--- src/rtl/hack_boot_pkg.sv ---
// rtl/hack_boot_pkg.sv - shared states and constants for the Hack boot loader
package hack_boot_pkg;

    typedef enum logic [2:0] {
        WAIT_SYNC,
        LEN_HI,
        LEN_LO,
        DATA_HI,
        DATA_LO,
        CHECK,
        RUN,
        ERROR
    } boot_state_e;

    localparam logic [7:0] SYNC_BYTE   = 8'hA5;

    localparam logic [1:0] ERR_NONE    = 2'b00;
    localparam logic [1:0] ERR_TIMEOUT = 2'b01;
    localparam logic [1:0] ERR_LEN     = 2'b10;
    localparam logic [1:0] ERR_CSUM    = 2'b11;

endpackage

--- src/rtl/boot_timeout_timer.sv ---
// rtl/boot_timeout_timer.sv - inter-byte idle timer, expires after TIMEOUT_CYC enabled cycles
module boot_timeout_timer #(
    parameter int TIMEOUT_CYC = 25000000
) (
    input  logic clk,
    input  logic rst,
    input  logic clear,
    input  logic enable,
    output logic expired
);

    localparam int              CNT_W = (TIMEOUT_CYC > 2) ? $clog2(TIMEOUT_CYC) : 1;
    localparam logic [CNT_W-1:0] LAST = CNT_W'(TIMEOUT_CYC - 1);

    logic [CNT_W-1:0] cnt_q;
    logic [CNT_W-1:0] cnt_d;

    // Saturates at LAST so an idle state never wraps back to a fresh window.
    always_comb begin
        cnt_d = cnt_q;
        if (clear) begin
            cnt_d = '0;
        end else if (enable && (cnt_q != LAST)) begin
            cnt_d = cnt_q + 1'b1;
        end
    end

    assign expired = enable && !clear && (cnt_q == LAST);

    always_ff @(posedge clk or posedge rst) begin
        if (rst) begin
            cnt_q <= '0;
        end else begin
            cnt_q <= cnt_d;
        end
    end

endmodule

--- src/rtl/hack_boot_loader.sv ---
// rtl/hack_boot_loader.sv - UART-fed program loader that holds the Hack CPU in reset until its RAM is filled
// Optional trailing XOR checksum byte enabled by HACK_BOOT_CHECKSUM_EN.
module hack_boot_loader
    import hack_boot_pkg::*;
#(
    parameter int ADDR_W      = 15,
    parameter int DEPTH       = 32768,
    parameter int TIMEOUT_CYC = 25000000
) (
    input  logic              clk,
    input  logic              reset,
    input  logic              rx_valid,
    input  logic [7:0]        rx_data,
    output logic              rom_we,
    output logic [ADDR_W-1:0] rom_addr,
    output logic [15:0]       rom_wdata,
    output logic              cpu_reset,
    output logic              boot_done,
    output logic [1:0]        boot_err
);

`ifdef HACK_BOOT_CHECKSUM_EN
    localparam boot_state_e AFTER_DATA = CHECK;
`else
    localparam boot_state_e AFTER_DATA = RUN;
`endif

    boot_state_e       state_q, state_d;
    logic [7:0]        len_hi_q, len_hi_d;
    logic [15:0]       len_q, len_d;
    logic [15:0]       idx_q, idx_d;
    logic [7:0]        hi_q, hi_d;
    logic              rom_we_q, rom_we_d;
    logic [ADDR_W-1:0] rom_addr_q, rom_addr_d;
    logic [15:0]       rom_wdata_q, rom_wdata_d;
    logic              cpu_reset_q, cpu_reset_d;
    logic              boot_done_q, boot_done_d;
    logic [1:0]        err_q, err_d;
`ifdef HACK_BOOT_CHECKSUM_EN
    logic [7:0]        csum_q, csum_d;
`endif

    logic tmo_enable;
    logic tmo_expired;

    assign tmo_enable = (state_q == LEN_HI) || (state_q == LEN_LO) || (state_q == DATA_HI) ||
                        (state_q == DATA_LO) || (state_q == CHECK);

    boot_timeout_timer #(
        .TIMEOUT_CYC(TIMEOUT_CYC)
    ) u_timer (
        .clk    (clk),
        .rst    (reset),
        .clear  (rx_valid),
        .enable (tmo_enable),
        .expired(tmo_expired)
    );

    always_comb begin
        state_d     = state_q;
        len_hi_d    = len_hi_q;
        len_d       = len_q;
        idx_d       = idx_q;
        hi_d        = hi_q;
        rom_we_d    = 1'b0;
        rom_addr_d  = rom_addr_q;
        rom_wdata_d = rom_wdata_q;
        err_d       = err_q;
`ifdef HACK_BOOT_CHECKSUM_EN
        csum_d      = csum_q;
`endif
        // One cycle behind the state so the last RAM write always lands before release.
        cpu_reset_d = (state_q != RUN);
        boot_done_d = (state_q == RUN);

        if (rx_valid) begin
            case (state_q)
                WAIT_SYNC, ERROR: begin
                    if (rx_data == SYNC_BYTE) begin
                        state_d = LEN_HI;
                        err_d   = ERR_NONE;
`ifdef HACK_BOOT_CHECKSUM_EN
                        csum_d  = '0;
`endif
                    end
                end
                LEN_HI: begin
                    len_hi_d = rx_data;
                    state_d  = LEN_LO;
                end
                LEN_LO: begin
                    len_d = {len_hi_q, rx_data};
                    idx_d = '0;
                    if (32'({len_hi_q, rx_data}) > DEPTH) begin
                        state_d = ERROR;
                        err_d   = ERR_LEN;
                    end else if ({len_hi_q, rx_data} == 16'd0) begin
                        state_d = AFTER_DATA;
                    end else begin
                        state_d = DATA_HI;
                    end
                end
                DATA_HI: begin
                    hi_d    = rx_data;
                    state_d = DATA_LO;
`ifdef HACK_BOOT_CHECKSUM_EN
                    csum_d  = csum_q ^ rx_data;
`endif
                end
                DATA_LO: begin
                    rom_we_d    = 1'b1;
                    rom_addr_d  = idx_q[ADDR_W-1:0];
                    rom_wdata_d = {hi_q, rx_data};
                    idx_d       = idx_q + 16'd1;
                    state_d     = (idx_q == len_q - 16'd1) ? AFTER_DATA : DATA_HI;
`ifdef HACK_BOOT_CHECKSUM_EN
                    csum_d      = csum_q ^ rx_data;
`endif
                end
`ifdef HACK_BOOT_CHECKSUM_EN
                CHECK: begin
                    if (rx_data == csum_q) begin
                        state_d = RUN;
                    end else begin
                        state_d = ERROR;
                        err_d   = ERR_CSUM;
                    end
                end
`endif
                default: ;
            endcase
        end else if (tmo_expired) begin
            state_d = ERROR;
            err_d   = ERR_TIMEOUT;
        end
    end

    always_ff @(posedge clk or posedge reset) begin
        if (reset) begin
            state_q     <= WAIT_SYNC;
            len_hi_q    <= '0;
            len_q       <= '0;
            idx_q       <= '0;
            hi_q        <= '0;
            rom_we_q    <= 1'b0;
            rom_addr_q  <= '0;
            rom_wdata_q <= '0;
            cpu_reset_q <= 1'b1;
            boot_done_q <= 1'b0;
            err_q       <= ERR_NONE;
`ifdef HACK_BOOT_CHECKSUM_EN
            csum_q      <= '0;
`endif
        end else begin
            state_q     <= state_d;
            len_hi_q    <= len_hi_d;
            len_q       <= len_d;
            idx_q       <= idx_d;
            hi_q        <= hi_d;
            rom_we_q    <= rom_we_d;
            rom_addr_q  <= rom_addr_d;
            rom_wdata_q <= rom_wdata_d;
            cpu_reset_q <= cpu_reset_d;
            boot_done_q <= boot_done_d;
            err_q       <= err_d;
`ifdef HACK_BOOT_CHECKSUM_EN
            csum_q      <= csum_d;
`endif
        end
    end

    assign rom_we    = rom_we_q;
    assign rom_addr  = rom_addr_q;
    assign rom_wdata = rom_wdata_q;
    assign cpu_reset = cpu_reset_q;
    assign boot_done = boot_done_q;
    assign boot_err  = err_q;

endmodule

--- config.mk ---
export PLATFORM = ihp-sg13g2
export DESIGN_NAME = hack_boot_loader
export DESIGN_NICKNAME = d
export VERILOG_FILES = /design/src/rtl/hack_boot_pkg.sv /design/src/rtl/boot_timeout_timer.sv /design/src/rtl/hack_boot_loader.sv
export SDC_FILE = /design/constraint.sdc
export NUM_CORES = 1
export LEC_CHECK = 0
export BUFFER_PORTS_ARGS = -buffer_cell sg13g2_buf_2
export CAP_MARGIN = 15
export CORE_MARGIN = 25
export CORE_UTILIZATION = 55
export CTS_CLUSTER_DIAMETER = 80
export DETAILED_ROUTE_END_ITERATION = 10
export PLACE_DENSITY = 0.81
export REMOVE_ABC_BUFFERS = 1
export SLEW_MARGIN = 15
export SYNTH_ARGS = -nofsm -noshare
export SYNTH_HDL_FRONTEND = slang
export SYNTH_SLANG_ARGS = --single-unit
--- constraint.sdc ---
create_clock -name clk -period 5.93 [get_ports clk]
set_input_delay 1.4825 -clock clk [delete_from_list [all_inputs] [get_ports clk]]
set_output_delay 1.4825 -clock clk [all_outputs]
set_load 0.03 [all_outputs]
=== Word-level counts from Yosys, hierarchy flattened ===
Cells that the tools add are included.

* Bits in registers: 112
* Latch bits: 0
* Bits in writable memories: 0
* Bits in read-only memories: 0
* Input port bits: 11
* Output and inout bits: 36
* Word-level logic and storage cells: 70
* Memories kept: 0

* Add/subtract/negate cells: 3
* Multiply operators: 0
* Div/mod/pow operators: 0
* Order comparisons: 1
* Equality and inequality tests: 16
* Shifts and indexed selects: 0
* Multiplexer cells: 17
* Bitwise logic cells: 0
* Reductions and logical operators: 21

{| class="wikitable"
|+ Operators with widths
! kind !! number
|-
| 25-bit 2-to-1 mux || 2
|-
| 16-bit one-hot mux with 2 select lines || 1
|-
| 25-bit by 1-bit adder with 25-bit output, second input constant || 1
|-
| 25-bit equality test, second input constant || 1
|-
| 25-bit inequality test, second input constant || 1
|-
| 3-bit 2-to-1 mux || 6
|-
| 16-bit by 1-bit adder with 16-bit output, second input constant || 1
|-
| 16-bit equality test || 1
|-
| 16-bit > comparator, second input constant || 1
|-
| 16-bit logical NOT || 1
|-
| 16-bit by 1-bit subtractor with 16-bit output, second input constant || 1
|-
| 3-bit one-hot mux with 5 select lines || 1
|-
| 3-bit equality test, second input constant || 4
|-
| 2-bit AND reduction || 5
|-
| 8-bit equality test, second input constant || 1
|-
| 2-bit 2-to-1 mux || 4
|-
| 3-bit by 2-bit equality test with 1-bit output, second input constant || 2
|-
| 3-bit inequality test, second input constant || 2
|-
| 6-bit by 1-bit inequality test with 1-bit output, second input constant || 1
|-
| 2-bit nonzero test || 3
|-
| 1-bit logical OR || 4
|-
| 2-bit one-hot mux with 2 select lines || 1
|-
| 4-bit AND reduction || 1
|-
| 3-bit by 1-bit equality test with 1-bit output, second input constant || 1
|-
| other kinds (8) || 11
|}

=== Depth between registers and ports, before layout ===
* Depth in word-level cells: 9
* Mapped depth: 9
* Gate-level depth less buffers: 7

=== By module ===
From an unflattened synthesis, not the netlist that was laid out.

* Cell total of the unflattened synthesis: 514
* Area, all modules: 10068.0 µm²

{| class="wikitable"
|+ By module, submodules not included
! module !! instances !! cells an instance !! area each (µm²)
|-
| hack_boot_loader || 1 || 371 || 7580.5
|-
| boot_timeout_timer || 1 || 143 || 2487.5
|}

=== Worst setup path before layout ===
No wires, ideal clock.

* Kind: input port to flip-flop
* Start point: input rx_valid
* End point: register idx_q[8]
* Library setup time: 122 ps
* Arrival time: 2413 ps
* Required time: 5808 ps
* Path slack: 3395 ps
* Stages: 8
* Path buffers: 2
* Cell sequence: buf_2 -> nor2b_1 -> a22oi_1 -> buf_2 -> nor3_1 -> nand3_1 -> xor2_1 -> nor2_1

* Longest elaborated chain between the ends: 1

{| class="wikitable"
|+ RTL lines
! what !! line !! RTL
|-
| start: declaration || hack_boot_loader.sv:12 || <nowiki>input logic rx_valid,</nowiki>
|-
| 2-bit AND reduction (no source line) || - ||
|-
| end signal: assignment || hack_boot_loader.sv:158 || <nowiki>idx_q <= idx_d;</nowiki>
|-
| end: declaration || hack_boot_loader.sv:31 || <nowiki>logic [15:0] idx_q, idx_d;</nowiki>
|}

Every way passes these cells.
A chain may end at the register's enable or synchronous reset.

==> impl_metrics.tcl <==
set metrics [dict create \
    syn2layout_area_growth_pct 6.21 \
    worst-r2r-cell-count 9 \
    holdPathStages 2 \
    p_total_mw 2.29 \
    grt_start_max_net_pins 17 \
    die_w_um 187 \
    htreeDepth 4 \
    dp_slack_ns 3.04 \
    path_max_fanout 8 \
    p_leak_nw 501 \
    wl_metal4_um 508 \
    outcome "finished, violations left" \
    hold_viol 0 \
    port_buffers 46 \
    ys_warn_count 1 \
    violations "max-fanout violations" \
    finalSetupViolations 0 \
    pwr-share-seq_pct 61.2 \
    multi_input_area_um2 4270 \
    regArea_um2 5490 \
    postRouteAntennaNets 0 \
    cellPowerDensity_nw_per_um2 208 \
    drtPass1Iterations 4 \
    drt-metal2-wl_um 8990 \
    crit_slowest_cell "buf_1" \
    drtIter0Drc 366 \
    avgSynthCellArea_um2 18.6 \
    grt_pass1_vias 4248 \
    routedWlPerCell_um 27.4 \
    timing.rr.end "u_timer.cnt_q[13]$_DFFE_PP0P_" \
    peakVddDrop_mv 2.30 \
    path_common_cell "buf_1" \
    track_usage_pct 6.60 \
    crit_path_end_kind "async pin" \
    grt_pass1_wl_um 27800 \
    startpoint_type "input port" \
    synth_ff_type "dfrbpq_1" \
    dr_wl_metal3_um 7420 \
    routed-via-count 4187 \
    swShare_pct 24.5 \
    drv_fanout 1 \
    drive_above_1_share_pct 11.0 \
    ys_types 33 \
    rsz0062_at_grt "no" \
    p_sw_uw 560 \
    root_buffer "buf_4" \
    die_h_um 187 \
    clock_latency_ns 0.33 \
    slew_violations 0 \
    clockBufferDepth 2 \
    fin_skew_ns 0.00504 \
    hpwlAfterDp_um 13000 \
    worst_pin_slew_ns 0.747 \
    syn_area_um2 10400 \
    netlist_top_cells_area "dfrbpq_1 (53%), mux2_1 (10%), xnor2_1 (4.3%)" \
    synth_common_cells "dfrbpq_1 (112), mux2_1 (60), nor2_1 (51), nand2_1 (33), xnor2_1 (31)" \
    row_count 35 \
    post-route-min-period_ns 2.54 \
    cts_resized 0 \
    core_um2 18100 \
    finalInstanceArea_um2 11000 \
    dieArea_um2 35100 \
    r2r_start "u_timer.cnt_q[2]$_DFFE_PP0P_" \
    post-route-util_pct 60.9 \
    synth_most_common_cell "dfrbpq_1" \
    setup_ws_ns 3.39 \
    clock_sinks 112 \
    tritoncts "done" \
    critPathKind "in -> async" \
    fmax_mhz 393 \
    route.detailed.drc 0 \
    slew_headroom_pct 70.2 \
    path_clk_slew_ns 0.03 \
    crit_chain "buf_2 > inv_1 > buf_1 > buf_1 > buf_1 > buf_1 > buf_1" \
    cp.required_ns 6.08 \
    p_comb_share_pct 22.5 \
    drt_wl_total_um 16900 \
    numCtsBuffers 17 \
    start_util_pct 57.3 \
    cts_hold_buf 0 \
    fill_cells 900 \
    fin_crit_sh_pct 42.9 \
    stdcell_count 619 \
    fin_hold_ws_ns 0.294 \
    vias_per_cell 6.76 \
    place.gp.congestion 0.468 \
    syn_inst 559 \
    antenna_found_initial 0 \
    tns_ns 0 \
    cts_setup_buffers 0 \
    grt_overflow 0 \
    drv_cap 0 \
    cp-endpoint "rom_addr[10]$_DFFE_PP0P_" \
    cpPeakStageDelay_ns 0.25 \
    place_inst 602 \
    synth_top_area_share_pct 52.9 \
    holdCritPathClass "reg -> reg" \
    place_area_um2 10600 \
    pin_count 47 \
    taps 0 \
    p_clk_share_pct 16.2 \
    diodes 0 \
    ys_seq_area_share_pct 52.9 \
    p_int_mw 1.73 \
    cp-startpoint "reset" \
    fin_nets 632 \
    ys_seq_elements 112 \
    yosysTopAreaCell "dfrbpq_1" \
    cp.arrival_ns 2.70 \
    reg2reg_slack_ns 4.09 \
]
flip-flops by register name (all words and copies together), names as in the netlist:
register       count
rom_we             1
len_q             16
u_timer.cnt_q     25
boot_done          1
hi_q               8
rom_addr          15
state_q            3
rom_wdata         16
cpu_reset          1
idx_q             16
boot_err           2
len_hi_q           8
power groups by stage:
stage / Clock (mW) / Combinational [mW] / Sequential [mW]
floorplan: 0 / 0.313 / 1.44
global placement: 0 / 0.496 / 1.40
detailed placement: 0 / 0.514 / 1.41
CTS: 0.381 / 0.518 / 1.40
global route: 0.408 / 0.566 / 1.42
finish: 0.372 / 0.517 / 1.40
critical path, delay by kind of cell:
kind	cells	cell delay [ns]
buffers and inverters	7	1.21
area by class of cell:
type                            count  share of cell area (%)
Clock buffer                       17                    3.56
Inverter                           26                    1.28
Multi-Input combinational cell    376                    38.8
Timing Repair Buffer               88                    6.56
Sequential cell                   112                    49.8
worst min-delay path by stage:
stage                            start                      end  slack [ns]
5_1_grt        rom_addr[4]$_DFFE_PP0P_  rom_addr[4]$_DFFE_PP0P_        0.32
3_3_place_gp   rom_addr[4]$_DFFE_PP0P_  rom_addr[4]$_DFFE_PP0P_        0.27
4_1_cts        rom_addr[4]$_DFFE_PP0P_  rom_addr[4]$_DFFE_PP0P_        0.30
3_5_place_dp   boot_err[1]$_DFFE_PP0P_  boot_err[1]$_DFFE_PP0P_        0.28
6_report       rom_addr[4]$_DFFE_PP0P_  rom_addr[4]$_DFFE_PP0P_        0.29
2_1_floorplan  len_hi_q[0]$_DFFE_PP0P_     len_q[8]$_DFFE_PP0P_        0.27
cell usage in the layout (no fill, tap or decap), types with 2 or more instances in the layout:
cell type and instances:
and3_1 4, nor3_1 23, inv_1 26, mux2_1 60
or3_1 4, and2_1 11, or2_1 7, buf_1 42
nor4_1 27, xnor2_1 31, nor4_2 2, or4_1 2
xor2_1 16, a221oi_1 3, nand3b_1 3, nor2b_1 10
dfrbpq_1 112, nand4_1 17, nand2_1 33, buf_2 46
a22oi_1 7, buf_8 16, a21o_1 5, a21oi_1 14
o21ai_1 26, nand3_1 15, nor2_1 51
cell families after synthesis:
family	count (synthesis)	share of synthesized area [%]
AO/OA/AOI/OAI	55	5.26
AND/OR/NAND/NOR	214	18.9
buffers and inverters	71	5.90
multiplexers	60	10.5
flip-flops	112	52.9
XOR/XNOR	47	6.58
per-layer routing:
metal,global-route usage [%],share of wire [%]
Metal5,0,0.089
Metal4,0,3.0
Metal3,10.1,44
Metal2,17.0,53
No activity file was read; power rests on OpenSTA's default activity.
